The PDK used here is IHP SG13G2 with a modified .lib file: the timing, capacitance and power values were changed, while the .lef, .gds and wire RC files are unchanged. All results below are for the modified .lib, and differ from what the original PDK gives.

File: config.mk
export PLATFORM = ihp-sg13g2
export DESIGN_NAME = uop_sequencer
export DESIGN_NICKNAME = d
export VERILOG_FILES = /design/src/rtl/uop_sequencer.sv
export SDC_FILE = /design/constraint.sdc
export NUM_CORES = 1
export LEC_CHECK = 0
export BUFFER_PORTS_ARGS = -buffer_cell sg13g2_buf_2
export CORE_AREA = 20 20 113 116
export DETAILED_ROUTE_END_ITERATION = 8
export DIE_AREA = 0 0 133 136
export GPL_ROUTABILITY_DRIVEN = 0
export LIB_FILES = /design/modified/sg13g2_stdcell_typ_1p20V_25C.lib
export MAX_ROUTING_LAYER = Metal4
export SLEW_MARGIN = 20
export SYNTH_ARGS = -nofsm -noshare
export SYNTH_HDL_FRONTEND = slang
export SYNTH_SLANG_ARGS = --single-unit
File: constraint.sdc
create_clock -name CLK -period 6 [get_ports CLK]
set_clock_uncertainty 0.2 [all_clocks]
set_input_delay 1.2 -clock CLK [delete_from_list [all_inputs] [get_ports CLK]]
set_output_delay 1.2 -clock CLK [all_outputs]
set_load 0.05 [all_outputs]
File: src/rtl/uop_sequencer.sv
//------------------------------------------------------------------------------
// uop_sequencer: two-byte instruction fetch plus micro-op step sequencer.
// Rev 1.0 - initial release
//------------------------------------------------------------------------------
`default_nettype none

module uop_sequencer #(
  parameter int OPCODE_WIDTH = 6,
  parameter int STEP_WIDTH   = 3
) (
  input  logic                             CLK,
  input  logic                             N_RST,
  input  logic                             N_BOOTED,
  input  logic [7:0]                       INSTR_DATA,
  input  logic                             INSTR_VALID,
  output logic                             INSTR_READY,
  input  logic                             UOP_DONE,
  input  logic                             STALL,
  output logic [OPCODE_WIDTH-1:0]          OPCODE,
  output logic [3:0]                       REG0_IDX,
  output logic [3:0]                       REG1_IDX,
  output logic [STEP_WIDTH-1:0]            STEP,
  output logic [OPCODE_WIDTH+STEP_WIDTH-1:0] UOP_ADDR,
  output logic                             N_UOP_VALID,
  output logic                             FAULT
);

  typedef enum logic [2:0] {
    S_BOOT   = 3'd0,
    S_FETCH0 = 3'd1,
    S_FETCH1 = 3'd2,
    S_EXEC   = 3'd3,
    S_HALT   = 3'd4
  } state_t;

  localparam logic [STEP_WIDTH-1:0] c_STEP_MAX = {STEP_WIDTH{1'b1}};

  state_t                    r_state, w_state_nxt;
  logic [OPCODE_WIDTH-1:0]   r_pend,  w_pend_nxt;
  logic [OPCODE_WIDTH-1:0]   r_op,    w_op_nxt;
  logic [3:0]                r_reg0,  w_reg0_nxt;
  logic [3:0]                r_reg1,  w_reg1_nxt;
  logic [STEP_WIDTH-1:0]     r_step,  w_step_nxt;
  logic                      r_fault, w_fault_nxt;
  logic                      w_ready;

  assign w_ready = (r_state == S_FETCH0) || (r_state == S_FETCH1);

  always_ff @(posedge CLK or negedge N_RST) begin
    if (!N_RST) begin
      r_state <= S_BOOT;
      r_pend  <= '0;
      r_op    <= '0;
      r_reg0  <= '0;
      r_reg1  <= '0;
      r_step  <= '0;
      r_fault <= 1'b0;
    end else begin
      r_state <= w_state_nxt;
      r_pend  <= w_pend_nxt;
      r_op    <= w_op_nxt;
      r_reg0  <= w_reg0_nxt;
      r_reg1  <= w_reg1_nxt;
      r_step  <= w_step_nxt;
      r_fault <= w_fault_nxt;
    end
  end

  always_comb begin
    w_state_nxt = r_state;
    w_pend_nxt  = r_pend;
    w_op_nxt    = r_op;
    w_reg0_nxt  = r_reg0;
    w_reg1_nxt  = r_reg1;
    w_step_nxt  = r_step;
    w_fault_nxt = r_fault;

    // Re-entering bootstrap discards any partial or running instruction; a trap survives it.
    if (N_BOOTED && (r_state != S_HALT)) begin
      w_state_nxt = S_BOOT;
      w_pend_nxt  = '0;
      w_op_nxt    = '0;
      w_reg0_nxt  = '0;
      w_reg1_nxt  = '0;
      w_step_nxt  = '0;
    end else begin
      case (r_state)
        S_BOOT: begin
          w_state_nxt = S_FETCH0;
        end
        S_FETCH0: begin
          if (INSTR_VALID && w_ready) begin
            w_pend_nxt  = INSTR_DATA[OPCODE_WIDTH-1:0];
            w_state_nxt = S_FETCH1;
          end
        end
        S_FETCH1: begin
          // All instruction fields update on the same edge so control never sees a mix.
          if (INSTR_VALID && w_ready) begin
            w_op_nxt    = r_pend;
            w_reg0_nxt  = INSTR_DATA[3:0];
            w_reg1_nxt  = INSTR_DATA[7:4];
            w_step_nxt  = '0;
            w_state_nxt = S_EXEC;
          end
        end
        S_EXEC: begin
          if (STALL) begin
            w_state_nxt = S_EXEC;
          end else if (UOP_DONE) begin
            w_step_nxt  = '0;
            w_state_nxt = S_FETCH0;
          end else if (r_step == c_STEP_MAX) begin
            w_fault_nxt = 1'b1;
            w_state_nxt = S_HALT;
          end else begin
            w_step_nxt  = r_step + STEP_WIDTH'(1);
          end
        end
        S_HALT: begin
          w_state_nxt = S_HALT;
        end
        default: begin
          w_state_nxt = S_BOOT;
        end
      endcase
    end
  end

  assign INSTR_READY = w_ready;
  assign N_UOP_VALID = (r_state != S_EXEC);
  assign FAULT       = r_fault;
  assign OPCODE      = r_op;
  assign REG0_IDX    = r_reg0;
  assign REG1_IDX    = r_reg1;
  assign STEP        = r_step;
  assign UOP_ADDR    = {r_op, r_step};

endmodule

`default_nettype wire

File: ihp-sg13g2_excerpts/config.mk
# Some lines of ihp-sg13g2/config.mk
# The design's config.mk overrides what is set with ?=.
export DONT_USE_CELLS += \
sg13g2_lgcp_1 \
sg13g2_sighold \
sg13g2_slgcp_1 \
sg13g2_dfrbp_2
export IO_PLACER_V ?= Metal2
export IO_PLACER_H ?= Metal3
export CORE_MARGIN ?= 17.5
export PLACE_DENSITY ?= 0.65
export MIN_ROUTING_LAYER    ?= Metal2
export MAX_ROUTING_LAYER    ?= Metal5
File: ihp-sg13g2_excerpts/tech.lef
# Some lines of ihp-sg13g2/lef/sg13g2_tech.lef
LAYER Metal2
  TYPE ROUTING ;
  DIRECTION VERTICAL ;
  PITCH 0.48 ;
  WIDTH 0.20 ;
END Metal2
LAYER Metal3
  TYPE ROUTING ;
  DIRECTION HORIZONTAL ;
  PITCH 0.42 ;
  WIDTH 0.20 ;
END Metal3
LAYER Metal4
  TYPE ROUTING ;
  DIRECTION VERTICAL ;
  PITCH 0.48 ;
  WIDTH 0.20 ;
END Metal4
LAYER Metal5
  TYPE ROUTING ;
  DIRECTION HORIZONTAL ;
  PITCH 0.42 ;
  WIDTH 0.20 ;
END Metal5
# Some lines of ihp-sg13g2/lef/sg13g2_stdcell.lef
SITE CoreSite
  CLASS CORE ;
  SIZE 0.48 BY 3.78 ;
END CoreSite
File: ihp-sg13g2_excerpts/setRC.tcl
# Some lines of ihp-sg13g2/setRC.tcl
# kohm/um and pF/um, for estimates until the routed wires are extracted.
set_layer_rc -layer Metal2 -resistance 2.53519E-03 -capacitance 1.69121E-04
set_layer_rc -layer Metal3 -resistance 1.54329E-03 -capacitance 1.82832E-04
set_layer_rc -layer Metal4 -resistance 6.31424E-04 -capacitance 1.66454E-04
set_layer_rc -layer Metal5 -resistance 6.84051E-04 -capacitance 8.57431E-05
set_wire_rc -signal -resistance 2.07259E-03 -capacitance 1.73072E-04
set_wire_rc -clock -resistance 2.48603E-03 -capacitance 1.44812E-04
File: ihp-sg13g2_excerpts/modified/cells.lib
/* Modified .lib (not the original IHP SG13G2 values) */
/* Excerpt of the modified library that the flow read. It holds, for a selection of cell families,
   the type with the most instances after synthesis of run 1. It also covers part of the worst setup
   path after synthesis of run 1. Delay tables are given for some arcs of that path, cut to the rows
   and columns near its slews and loads. Further tables are examples, with their first few index
   points only. Other cells, attributes and tables are omitted. */
/* /design/modified/sg13g2_stdcell_typ_1p20V_25C.lib (modified) */
library (sg13g2_stdcell_typ_1p20V_25C) {
  delay_model : table_lookup;
  capacitive_load_unit (1,pf);
  leakage_power_unit : "1pW";
  time_unit : "1ns";
  voltage_unit : "1V";
  input_threshold_pct_fall : 50;
  input_threshold_pct_rise : 50;
  nom_voltage : 1.2;
  output_threshold_pct_fall : 50;
  output_threshold_pct_rise : 50;
  slew_lower_threshold_pct_fall : 20;
  slew_lower_threshold_pct_rise : 20;
  slew_upper_threshold_pct_fall : 80;
  slew_upper_threshold_pct_rise : 80;
  power_lut_template (POWER_7x7ds1) {
    variable_1 : input_transition_time;
    variable_2 : total_output_net_capacitance;
  }
  lu_table_template (TIMING_DELAY_7x7ds1) {
    variable_1 : input_net_transition;
    variable_2 : total_output_net_capacitance;
  }
  power_lut_template (passive_POWER_7x1ds1) {
    variable_1 : input_transition_time;
  }
  cell (sg13g2_a21oi_1) {
    area : 9.072;
    cell_leakage_power : 92.7264;
    pin (Y) {
      direction : "output";
      function : "!((A1*A2)+B1)";
      internal_power () {
        related_pin : "B1";
        rise_power (POWER_7x7ds1) {
          index_1 ("0.0186, 0.0966");
          index_2 ("0.001, 0.0234, 0.039");
          values ( \
            "0.00141106, 0.0016926, 0.00166662", \
            "0.00137366, 0.00153601, 0.00156623" \
          );
        }
      }
    }
    pin (A1) {
      direction : "input";
      capacitance : 0.00310434;
    }
    pin (A2) {
      direction : "input";
      capacitance : 0.00314097;
    }
    pin (B1) {
      direction : "input";
      capacitance : 0.00296464;
    }
  }
  cell (sg13g2_a21oi_2) {
    area : 14.5152;
    pin (Y) {
      direction : "output";
      function : "!((A1*A2)+B1)";
      timing () {
        related_pin : "A1";
        timing_sense : negative_unate;
        timing_type : combinational;
        cell_rise (TIMING_DELAY_7x7ds1) {
          index_1 ("0.0186, 0.0966, 0.174");
          index_2 ("0.001, 0.0468");
          values ( \
            "0.0823902, 0.344544", \
            "0.129885, 0.407023", \
            "0.154862, 0.459381" \
          );
        }
      }
    }
    pin (A1) {
      direction : "input";
      capacitance : 0.00598743;
    }
    pin (A2) {
      direction : "input";
      capacitance : 0.00626269;
    }
    pin (B1) {
      direction : "input";
      capacitance : 0.00580931;
    }
  }
  cell (sg13g2_and2_1) {
    area : 9.072;
    cell_leakage_power : 78.4377;
    pin (X) {
      direction : "output";
      function : "(A*B)";
      timing () {
        related_pin : "A";
        timing_sense : positive_unate;
        timing_type : combinational;
        cell_rise (TIMING_DELAY_7x7ds1) {
          index_1 ("0.0186, 0.0966, 0.174");
          index_2 ("0.001, 0.0234, 0.039");
          values ( \
            "0.0682864, 0.139134, 0.184149", \
            "0.101442, 0.173292, 0.218228", \
            "0.123199, 0.195901, 0.241069" \
          );
        }
      }
    }
    pin (A) {
      direction : "input";
      capacitance : 0.00256799;
    }
    pin (B) {
      direction : "input";
      capacitance : 0.00256148;
    }
  }
  cell (sg13g2_buf_1) {
    area : 7.2576;
    cell_leakage_power : 57.3648;
    pin (X) {
      direction : "output";
      function : "A";
    }
    pin (A) {
      direction : "input";
      capacitance : 0.00269343;
    }
  }
  cell (sg13g2_buf_8) {
    area : 23.5872;
    pin (X) {
      direction : "output";
      function : "A";
      timing () {
        related_pin : "A";
        timing_sense : positive_unate;
        timing_type : combinational;
        cell_rise (TIMING_DELAY_7x7ds1) {
          index_1 ("0.174, 0.3294, 0.6408");
          index_2 ("0.001, 0.1872, 0.312");
          values ( \
            "0.216445, 0.355488, 0.43532", \
            "0.281535, 0.428745, 0.507931", \
            "0.371278, 0.535976, 0.613875" \
          );
        }
      }
    }
    pin (A) {
      direction : "input";
      capacitance : 0.0101933;
    }
  }
  cell (sg13g2_dfrbpq_1) {
    area : 48.9888;
    cell_leakage_power : 393.097;
    pin (Q) {
      direction : "output";
      function : "IQ";
      timing () {
        related_pin : "CLK";
        timing_sense : non_unate;
        timing_type : rising_edge;
        cell_rise (TIMING_DELAY_7x7ds1) {
          index_1 ("0.0186, 0.0966, 0.174");
          index_2 ("0.001, 0.0234");
          values ( \
            "0.179759, 0.254789", \
            "0.222965, 0.298657", \
            "0.252485, 0.328037" \
          );
        }
      }
    }
    pin (CLK) {
      direction : "input";
      capacitance : 0.00315744;
      internal_power () {
        rise_power (passive_POWER_7x1ds1) {
          index_1 ("0.0186, 0.0966");
          values ( \
            "0.00607574, 0.00586328" \
          );
        }
      }
    }
    pin (D) {
      direction : "input";
      capacitance : 0.00161837;
    }
    pin (RESET_B) {
      direction : "input";
      capacitance : 0.00579879;
    }
    ff (IQ,IQN) {
      clear : "RESET_B'";
      clocked_on : "CLK";
      next_state : "D";
    }
  }
  cell (sg13g2_inv_1) {
    area : 5.4432;
    cell_leakage_power : 54.1828;
    pin (Y) {
      direction : "output";
      function : "!(A)";
      timing () {
        related_pin : "A";
        timing_sense : negative_unate;
        timing_type : combinational;
        cell_fall (TIMING_DELAY_7x7ds1) {
          index_1 ("0.0186, 0.0966, 0.174");
          index_2 ("0.001, 0.0234");
          values ( \
            "0.0216733, 0.0786415", \
            "0.0432558, 0.128457", \
            "0.0549434, 0.165566" \
          );
        }
      }
    }
    pin (A) {
      direction : "input";
      capacitance : 0.0028101;
    }
  }
  cell (sg13g2_mux2_1) {
    area : 18.144;
    cell_leakage_power : 150.267;
    pin (X) {
      direction : "output";
      function : "(!S*A0)+(S*A1)";
      timing () {
        related_pin : "A0";
        timing_sense : positive_unate;
        timing_type : combinational;
        cell_rise (TIMING_DELAY_7x7ds1) {
          index_1 ("0.0186, 0.0966, 0.174");
          index_2 ("0.001, 0.0234");
          values ( \
            "0.100314, 0.189982", \
            "0.145406, 0.235497", \
            "0.176091, 0.267316" \
          );
        }
      }
    }
    pin (A0) {
      direction : "input";
      capacitance : 0.00291958;
    }
    pin (A1) {
      direction : "input";
      capacitance : 0.00302884;
    }
    pin (S) {
      direction : "input";
      capacitance : 0.00530283;
    }
  }
  cell (sg13g2_nand2_1) {
    area : 7.2576;
    cell_leakage_power : 46.31;
    pin (Y) {
      direction : "output";
      function : "!(A*B)";
      internal_power () {
        related_pin : "B";
        rise_power (POWER_7x7ds1) {
          index_1 ("0.0186, 0.0966, 0.174");
          index_2 ("0.001, 0.0234, 0.039");
          values ( \
            "0.00111253, 0.00119667, 0.0011826", \
            "0.00102552, 0.00111903, 0.001122", \
            "0.00109187, 0.00108386, 0.00110503" \
          );
        }
      }
    }
    pin (A) {
      direction : "input";
      capacitance : 0.00363627;
    }
    pin (B) {
      direction : "input";
      capacitance : 0.00375243;
    }
  }
  cell (sg13g2_nand2_2) {
    area : 10.8864;
    pin (Y) {
      direction : "output";
      function : "!(A*B)";
      timing () {
        related_pin : "B";
        timing_sense : negative_unate;
        timing_type : combinational;
        cell_fall (TIMING_DELAY_7x7ds1) {
          index_1 ("0.0966, 0.174");
          index_2 ("0.001, 0.0468");
          values ( \
            "0.108975, 0.323291", \
            "0.13438, 0.383236" \
          );
        }
      }
    }
    pin (A) {
      direction : "input";
      capacitance : 0.00704544;
    }
    pin (B) {
      direction : "input";
      capacitance : 0.00719854;
    }
  }
  cell (sg13g2_nor2_1) {
    area : 7.2576;
    cell_leakage_power : 78.7773;
    pin (Y) {
      direction : "output";
      function : "!(A+B)";
    }
    pin (A) {
      direction : "input";
      capacitance : 0.00279743;
    }
    pin (B) {
      direction : "input";
      capacitance : 0.00268554;
    }
  }
  cell (sg13g2_nor4_2) {
    area : 21.7728;
    pin (Y) {
      direction : "output";
      function : "!(A+B+C+D)";
      timing () {
        related_pin : "D";
        timing_sense : negative_unate;
        timing_type : combinational;
        cell_rise (TIMING_DELAY_7x7ds1) {
          index_1 ("0.0186, 0.0966, 0.174");
          index_2 ("0.001, 0.0468, 0.078");
          values ( \
            "0.121419, 0.662832, 1.02302", \
            "0.168748, 0.712785, 1.07436", \
            "0.203599, 0.76603, 1.12726" \
          );
        }
      }
    }
    pin (A) {
      direction : "input";
      capacitance : 0.00529817;
    }
    pin (B) {
      direction : "input";
      capacitance : 0.00525979;
    }
    pin (C) {
      direction : "input";
      capacitance : 0.0052183;
    }
    pin (D) {
      direction : "input";
      capacitance : 0.00509125;
    }
  }
  cell (sg13g2_o21ai_1) {
    area : 9.072;
    cell_leakage_power : 81.0496;
    pin (Y) {
      direction : "output";
      function : "!((A1+A2)*B1)";
      timing () {
        related_pin : "A1";
        timing_sense : negative_unate;
        timing_type : combinational;
        cell_rise (TIMING_DELAY_7x7ds1) {
          index_1 ("0.0186, 0.0966, 0.174");
          index_2 ("0.001, 0.0234");
          values ( \
            "0.120983, 0.404765", \
            "0.17258, 0.463418", \
            "0.20613, 0.513615" \
          );
        }
      }
    }
    pin (A1) {
      direction : "input";
      capacitance : 0.00380985;
    }
    pin (A2) {
      direction : "input";
      capacitance : 0.00377488;
    }
    pin (B1) {
      direction : "input";
      capacitance : 0.00362688;
    }
  }
  cell (sg13g2_or2_1) {
    area : 9.072;
    cell_leakage_power : 94.2139;
    pin (X) {
      direction : "output";
      function : "(A+B)";
      timing () {
        related_pin : "A";
        timing_sense : positive_unate;
        timing_type : combinational;
        cell_rise (TIMING_DELAY_7x7ds1) {
          index_1 ("0.0186, 0.0966");
          index_2 ("0.001, 0.0234");
          values ( \
            "0.0896231, 0.194522", \
            "0.148713, 0.254445" \
          );
        }
      }
    }
    pin (A) {
      direction : "input";
      capacitance : 0.00251812;
    }
    pin (B) {
      direction : "input";
      capacitance : 0.00234306;
    }
  }
  cell (sg13g2_xnor2_1) {
    area : 14.5152;
    cell_leakage_power : 114.913;
    pin (Y) {
      direction : "output";
      function : "!(A^B)";
      timing () {
        related_pin : "A";
        timing_sense : non_unate;
        timing_type : combinational;
        cell_rise (TIMING_DELAY_7x7ds1) {
          index_1 ("0.0186, 0.0966");
          index_2 ("0.001, 0.0234");
          values ( \
            "0.0745227, 0.255389", \
            "0.112255, 0.299459" \
          );
        }
      }
    }
    pin (A) {
      direction : "input";
      capacitance : 0.00635262;
    }
    pin (B) {
      direction : "input";
      capacitance : 0.00574979;
    }
  }
}
(results with the modified .lib)
# Word-level counts from Yosys, hierarchy flattened
# Index checks and enable logic that the tools add are counted.
# op_classes
n_mux	25
n_reduce_logical	13
add_sub_neg	1
n_eq_ne	12
n_bitwise	3
# op_table
cell	n
$mux W6	6
$mux W3	11
$mux W4	6
$pmux W3 S5	1
$eq A3 B2 Y1 const B	2
$eq A3 B3 Y1 const B	2
$ne A3 B1 Y1 const B	2
$ne A3 B3 Y1 const B	2
$pmux W3 S2	1
$reduce_bool A2 Y1	3
$ne A5 B5 Y1 const B	1
$reduce_and A5 Y1	1
$ne A4 B4 Y1 const B	1
$reduce_and A2 Y1	2
$reduce_and A4 Y1	1
$add A3 B1 Y3 const B	1
$eq A3 B1 Y1 const B	1
$logic_not A3 Y1	1
$ne A3 B2 Y1 const B	1
$not A1 Y1	3
$reduce_and A3 Y1	1
$reduce_bool A3 Y1	1
$logic_and A1 B1 Y1	2
$logic_or A1 B1 Y1	1
# word_totals
output_inout_bits	29
inputBits	14
register_bits	27
elab_cells	61

# Depth between registers and ports, before layout
# Gate-level depths: netlist of run 1.
# logic_depth
ltp_word	6
mapped_depth	5
depth_no_buf	4

# Worst setup path after synthesis of run 1
# Ideal clock, no wire load.
# synth_timing
path_kind	input-to-reg
from	input INSTR_VALID
to	register r_op[0], in the netlist OPCODE[0]
arrival_ps	2335
n_path_buf	1
required_time_ps	5620
setup_ps	180
slack_ps	3285
path_stages	5
path_cell_list	inv_1 -> nor4_2 -> buf_8 -> nand2_2 -> a21oi_2
# synth_between
elab_chain_cells	3
# synth_rtl
element	line_no	rtl
from (decl)	15	input logic INSTR_VALID,
$logic_and A1 B1 Y1	99	if (INSTR_VALID && w_ready) begin
$reduce_bool A2 Y1 (no source line)	n/a	
$reduce_and A2 Y1 (no source line)	n/a	
to (signal assigned)	61	r_op <= w_op_nxt;
to (decl)	40	logic [OPCODE_WIDTH-1:0] r_op, w_op_nxt;
# No other way between the ends.
# A chain may end at the register's enable or synchronous reset.

# Worst setup path after layout of run 1
# layout_timing
from	register r_state[0]
to	output N_UOP_VALID
# layout_between
elab_chain_cells	1
# layout_rtl
element	line_no	rtl
from (decl)	38	state_t r_state, w_state_nxt;
from (signal assigned)	59	r_state <= w_state_nxt;
$ne A3 B2 Y1	131	assign N_UOP_VALID = (r_state != S_EXEC);
to (decl)	24	output logic N_UOP_VALID,
# No other way between the ends.

# Use of the excerpt's cells after synthesis of run 1
# synth_cell_usage
cell_type	n	total_area_um2
dfrbpq_1	27	1322.7
nand2_1	27	196.0
buf_1	12	87.1
a21oi_1	11	99.8
a21oi_2	10	145.2
nand2_2	10	108.9
inv_1	5	27.2
or2_1	3	27.2
nor2_1	3	21.8
buf_8	2	47.2
nor4_2	2	43.5
and2_1	2	18.1
o21ai_1	2	18.1
mux2_1	1	18.1
xnor2_1	1	14.5
types not in the excerpt (14)	29	317.4
all cells	147	2512.8

# Cell delays on the worst setup path before layout of run 1
# Ideal clock, no wire load.
# synth_launch
path_kind	input-to-reg
input_arrival_ns	1.2000
# synth_arcs
cell_type	pins	edge_in_out	in_slew_ns	fanout	load_cap_pF	cell_delay_ns
inv_1	A to Y	rise to fall	0.0000	2	0.0098	0.0364
nor4_2	D to Y	fall to rise	0.0354	5	0.0260	0.4271
buf_8	A to X	rise to rise	0.5402	10	0.0750	0.4055
nand2_2	B to Y	rise to fall	0.1246	1	0.0060	0.1431
a21oi_2	A1 to Y	fall to rise	0.0798	1	0.0016	0.1233
# synth_capture
arrival_ns	2.3354
required_time_ns	5.6201
slack_ns	3.2848

(results with the modified .lib)
==> impl_metrics.json, run 1 <==
{
  "run_status": "finished, final reports clean",
  "drc": 0,
  "max_freq_mhz": 310,
  "clk_pin_slew_ns": 0.09,
  "h-tree-depth": 2,
  "synth-xor-area-share_pct": 0.578,
  "synth_comb_area_leader": "simple AND/OR/NAND/NOR gates",
  "max-slew-margin-rel_pct": 68.4,
  "p_switching_mw": 0.0971,
  "sw_frac_of_total_pct": 34.2,
  "cts_buffer_depth": 2,
  "grt_use_metal2_pct": 9.56,
  "io_buffers": 42,
  "dp.cells": 184,
  "synth_mux_area_share_pct": 0.722,
  "grt_busiest_layer": "Metal2",
  "wirelength_um": 4820,
  "cp.arrival_ns": 1.83,
  "metal4_usage_pct": 0,
  "fin_crit_ns": 3.23,
  "dieArea_mm2": 0.0181,
  "n_fill_cell": 562,
  "cts_hold_buf": 0,
  "clkSinkCount": 27,
  "crit_path_max_incr_delay_ns": 0.41,
  "synth_simple_gate_area_share_pct": 26.3,
  "start_util_pct": 29.9,
  "dieHeight_um": 136,
  "power_frac_comb_pct": 23.5,
  "synthTopCellsByArea": "dfrbpq_1, nand2_1, a21oi_2",
  "fin_cells": 190,
  "diodes": 0,
  "syn_area_per_cell_um2": 17.1,
  "synth_common_cells": "dfrbpq_1, nand2_1, buf_1",
  "syn-num-nets": 161,
  "core_mm2": 0.00840,
  "hpwl_um": 3910,
  "crit_required_ns": 4.60,
  "drive_above_1_share_pct": 37.9,
  "setup_viol": 0,
  "worstPathCellList": "buf_1 -> nand3b_1 -> buf_2",
  "grt_max_degree": 9,
  "grt_overflow": 0,
  "cts_resized": 0,
  "rsz0062_at_grt": "false",
  "nets": 205,
  "endpoint_kind": "primary output",
  "syn_to_final_growth_pct": 15.4,
  "insertion_delay_ns": 0.41,
  "rows": 24,
  "dr_total_vias": 1093,
  "hp-class": "reg -> reg",
  "max_slew.worst_pin.slew_ns": 0.792,
  "fin_setup_tns_ns": 0,
  "power.density_mw_per_mm2": 97.9,
  "die_w_um": 133,
  "final_max_slew_viol_count": 0,
  "cap_viol_max_count": 0,
  "synthCells": 147,
  "syn_area_mm2": 0.00251,
  "n_tap_cell": 0,
  "critPathKind": "reg -> out",
  "rrSetupSlack_ns": 3.34,
  "synth_flop_cell": "dfrbpq_1",
  "p_seq_share_pct": 52.3,
  "netlist.area_leader.share_pct": 52.6,
  "p_leak_nw": 167,
  "antenna_found_initial": 0,
  "wire_per_inst_um": 25.3,
  "grt_pass1_vias": 1200,
  "ant_nets": 0,
  "ir_drop_uv": 772,
  "cts_buffers": 5,
  "track_usage_pct": 5.30,
  "postPlaceCellArea_mm2": 0.00282,
  "pwr-share-clk_pct": 24.2,
  "cpMaxStageDelayCell": "buf_2",
  "post-route-period-util_pct": 53.8,
  "yosysSeqAreaShare_pct": 52.6,
  "use_metal3_pct": 6.05,
  "yosysTopAreaCell": "dfrbpq_1",
  "synth_compound_gate_area_share_pct": 12.8,
  "fin_area_mm2": 0.00290,
  "hold_violations": 0,
  "via_per_inst": 5.75,
  "grt_pass1_wl_um": 7530,
  "synth_seq_cells": 27,
  "p_int_mw": 0.187,
  "cts_tree": "done",
  "yosysWarnings": 1,
  "critPathMaxFanout": 6,
  "dr.pass1.iters": 4,
  "postCtsSetupBuffers": 0,
  "drv_fanout": 0,
  "yosysUniqueCellTypes": 29,
  "cp-start-kind": "register",
  "drt_iter0_drc": 41,
  "cts-root-buf": "buf_4",
  "boundaryPins": 43
}
[cell families after synthesis]
logic type | Yosys count
and+or+nand+nor | 70
AOI/OAI and AO/OA | 28
DFF | 27
buffers and inverters | 20
xor gates and xnor gates | 1
muxes | 1
[per-layer routing]
metal	wire (um)	part of all wire (%)
Metal2	2590	54
Metal3	2230	46
Metal4	2	0.042
Metal5	0	0
[power groups by stage]
| stage | registers (mW) | clock network, mW | logic [mW] |
|---|---|---|---|
| CTS | 0.148 | 0.0715 | 0.0677 |
| global route | 0.150 | 0.0767 | 0.0726 |
| detailed placement | 0.152 | 0 | 0.0676 |
| global placement | 0.152 | 0 | 0.0665 |
| floorplan | 0.158 | 0 | 0.0444 |
| finish | 0.148 | 0.0686 | 0.0668 |
[critical path: cells and delay by family, from the launching register on]
kind	cells	cell delay [ns]
flip-flops	1	0.31
AND/OR/NAND/NOR	1	0.39
buffers and inverters	2	0.72
[cell type report]
class / count / area, um^2 / share of cell area, %
Inverter: 5 / 27.2 / 0.939
Sequential cell: 27 / 1320 / 45.6
Multi-Input combinational cell: 100 / 1010 / 35.0
Timing Repair Buffer: 52 / 454 / 15.6
Clock buffer: 6 / 81.6 / 2.82
[cells in the final DEF (no fill, tap or decap), types with 2 or more instances in the layout]
cell / count
a21o_1: 2
a21oi_1: 11
a21oi_2: 10
a22oi_1: 3
and2_1: 2
buf_1: 10
buf_2: 43
buf_4: 5
dfrbpq_1: 27
inv_1: 5
nand2_1: 27
nand2_2: 10
nand2b_1: 7
nand3_1: 4
nand3b_1: 2
nor2_1: 3
nor3_1: 2
nor4_2: 2
o21ai_1: 2
or2_1: 3
or4_1: 2
[state kept, by name, summed over array words and instances (netlist names)]
signal    count
r_pend        6
r_state       3
STEP          3
FAULT         1
REG0_IDX      4
OPCODE        6
REG1_IDX      4
[path summary, 6_finish.rpt]
path | start | endpoint | cells after the start
min in group asynchronous | N_RST | r_state[1] | 1
max in group asynchronous | N_RST | OPCODE[3] | 3
max | r_state[0] | N_UOP_VALID | 3
min reg2reg | FAULT | FAULT | 1
max reg2reg | r_state[1] | REG0_IDX[0] | 5
min | FAULT | FAULT | 1
[stage by stage]
stage | setup slack [ns] | hold slack (ns) | total power [mW] | util (%)
final | 2.77 | 0.223 | 0.284 | 34.5
after global routing | 2.55 | 0.244 | 0.299 | 34.5
after CTS | 2.75 | 0.229 | 0.288 | 34.5
after detailed placement | 2.33 | 0.187 | 0.220 | 33.5
after global placement | 2.44 | 0.189 | 0.218 | 33.5
after floorplan | 3.28 | 0.217 | 0.202 | -
No activity file was read; power rests on OpenSTA's default activity.
==> run 2, diff against run 1 <==
Clock period 6 ns to 3.2 ns, I/O delays scaled along.
(results with the modified .lib)
==> run 2 against run 1 <==
Against the previous run:
- final cell count increased by 1.1%
- routed wire length decreased by 1.6%
- largest power group unchanged
- power increased by 88%
==> impl_metrics.json, run 2 (synthesized netlist as in run 1, its figures left out) <==
{
  "clk_pin_slew_ns": 0.09,
  "core_mm2": 0.00840,
  "fin_crit_ns": 2.65,
  "cp-start-kind": "register",
  "cap_viol_max_count": 0,
  "wire_per_inst_um": 24.7,
  "multiInputGateArea_mm2": 0.00101,
  "io_buffers": 42,
  "cts-root-buf": "buf_4",
  "rsz0062_at_grt": "false",
  "drive_above_1_share_pct": 38.5,
  "dr.pass1.iters": 4,
  "cts_resized": 0,
  "boundaryPins": 43,
  "cts_buffer_depth": 2,
  "layout_commonest_cell": "buf_2",
  "drc": 0,
  "startpoint": "r_state[0]",
  "ir_drop_uv": 2680,
  "drv_fanout": 0,
  "power.density_mw_per_mm2": 182,
  "crit_required_ns": 2.36,
  "cp.arrival_ns": 1.81,
  "max_slew.worst_pin.slew_ns": 0.697,
  "fin_setup_tns_ns": 0,
  "nets": 207,
  "postPlaceCellArea_mm2": 0.00285,
  "rr_worst_depth": 5,
  "ant_nets": 0,
  "max_freq_mhz": 378,
  "max-slew-margin-rel_pct": 72.2,
  "crit_path_end": "N_UOP_VALID",
  "via_per_inst": 5.79,
  "routed-wl-metal4_um": 36,
  "reg2reg_from": "r_state[1]",
  "r2r-end": "REG1_IDX[0]",
  "postCtsSetupBuffers": 0,
  "endpoint_kind": "primary output",
  "seq_area_mm2": 0.00132,
  "wl_metal3_um": 2320,
  "antenna_found_initial": 0,
  "cts_hold_buf": 0,
  "clkSinkCount": 27,
  "track_usage_pct": 5.19,
  "syn_to_final_growth_pct": 16.7,
  "post-place-ws_ns": 0.569,
  "fin_area_mm2": 0.00293,
  "grt_max_degree": 9,
  "dieArea_mm2": 0.0181,
  "n_fill_cell": 564,
  "start_util_pct": 29.9,
  "dieHeight_um": 136,
  "rows": 24,
  "insertion_delay_ns": 0.40,
  "hpwl_um": 3830,
  "wirelength_um": 4740,
  "h-tree-depth": 2,
  "critPathKind": "reg -> out",
  "post-route-period-util_pct": 82.7,
  "hold_ws_ns": 0.221,
  "crit_path_max_incr_delay_ns": 0.41,
  "die_w_um": 133,
  "hp-class": "reg -> reg",
  "cts_tree": "done",
  "final_cell_mix": "buf_2, dfrbpq_1, nand2_1, a21oi_1",
  "grt_overflow": 0,
  "final_max_slew_viol_count": 0,
  "run_status": "finished, final reports clean",
  "setup_ws_ns": 0.553,
  "setup_viol": 0,
  "diodes": 0,
  "rrSetupSlack_ns": 0.78,
  "grt_pass1_wl_um": 7360,
  "wl_metal2_um": 2380,
  "cts_buffers": 5,
  "worstPathCellList": "buf_1 -> nand3b_1 -> buf_2",
  "dr_total_vias": 1112,
  "p_leak_nw": 166,
  "n_tap_cell": 0,
  "grt_pass1_vias": 1199,
  "cpMaxStageDelayCell": "buf_2",
  "drt_iter0_drc": 13,
  "utilization_pct": 34.9,
  "hold_violations": 0,
  "critPathMaxFanout": 6
}
==> run 2: cell type report <==
cell class                      instances  area share, %
Sequential cell                        27           45.1
Timing Repair Buffer                   54           16.6
Clock buffer                            6           2.78
Inverter                                5          0.928
Multi-Input combinational cell        100           34.6
==> run 2: worst max-delay path, delay by kind of cell (launching register included) <==
kind / cells / cell delay (ns)
and+or+nand+nor: 1 / 0.37
DFF: 1 / 0.31
buffers and inverters: 2 / 0.73
==> run 2: power by group <==
group,switching [mW],internal (mW)
sequential,0.0154,0.263
clock,0.0750,0.0519
combinational,0.0912,0.0374
==> run 2: layer usage <==
layer / up-vias / part of all wire [%] / global-route usage [%]
Metal5: - / 0 / -
Metal4: 0 / 0.76 / 0
Metal3: 8 / 49 / 6.32
Metal2: 508 / 50 / 8.83
Metal1: 596 / - / -
==> run 2: worst min-delay path by stage <==
stage / start / endpoint / depth (start not counted)
finish: FAULT / FAULT / 1
CTS: FAULT / FAULT / 1
global route: FAULT / FAULT / 1
global placement: FAULT / FAULT / 1
detailed placement: FAULT / FAULT / 1
floorplan: r_pend[0] / OPCODE[0] / 2
==> run 2: per-stage QoR <==
stage | cells | total power [mW]
after detailed placement | 186 | 0.415
final | 192 | 0.534
after floorplan | 147 | 0.379
after CTS | 192 | 0.539
after global routing | 192 | 0.560
after global placement | 186 | 0.414
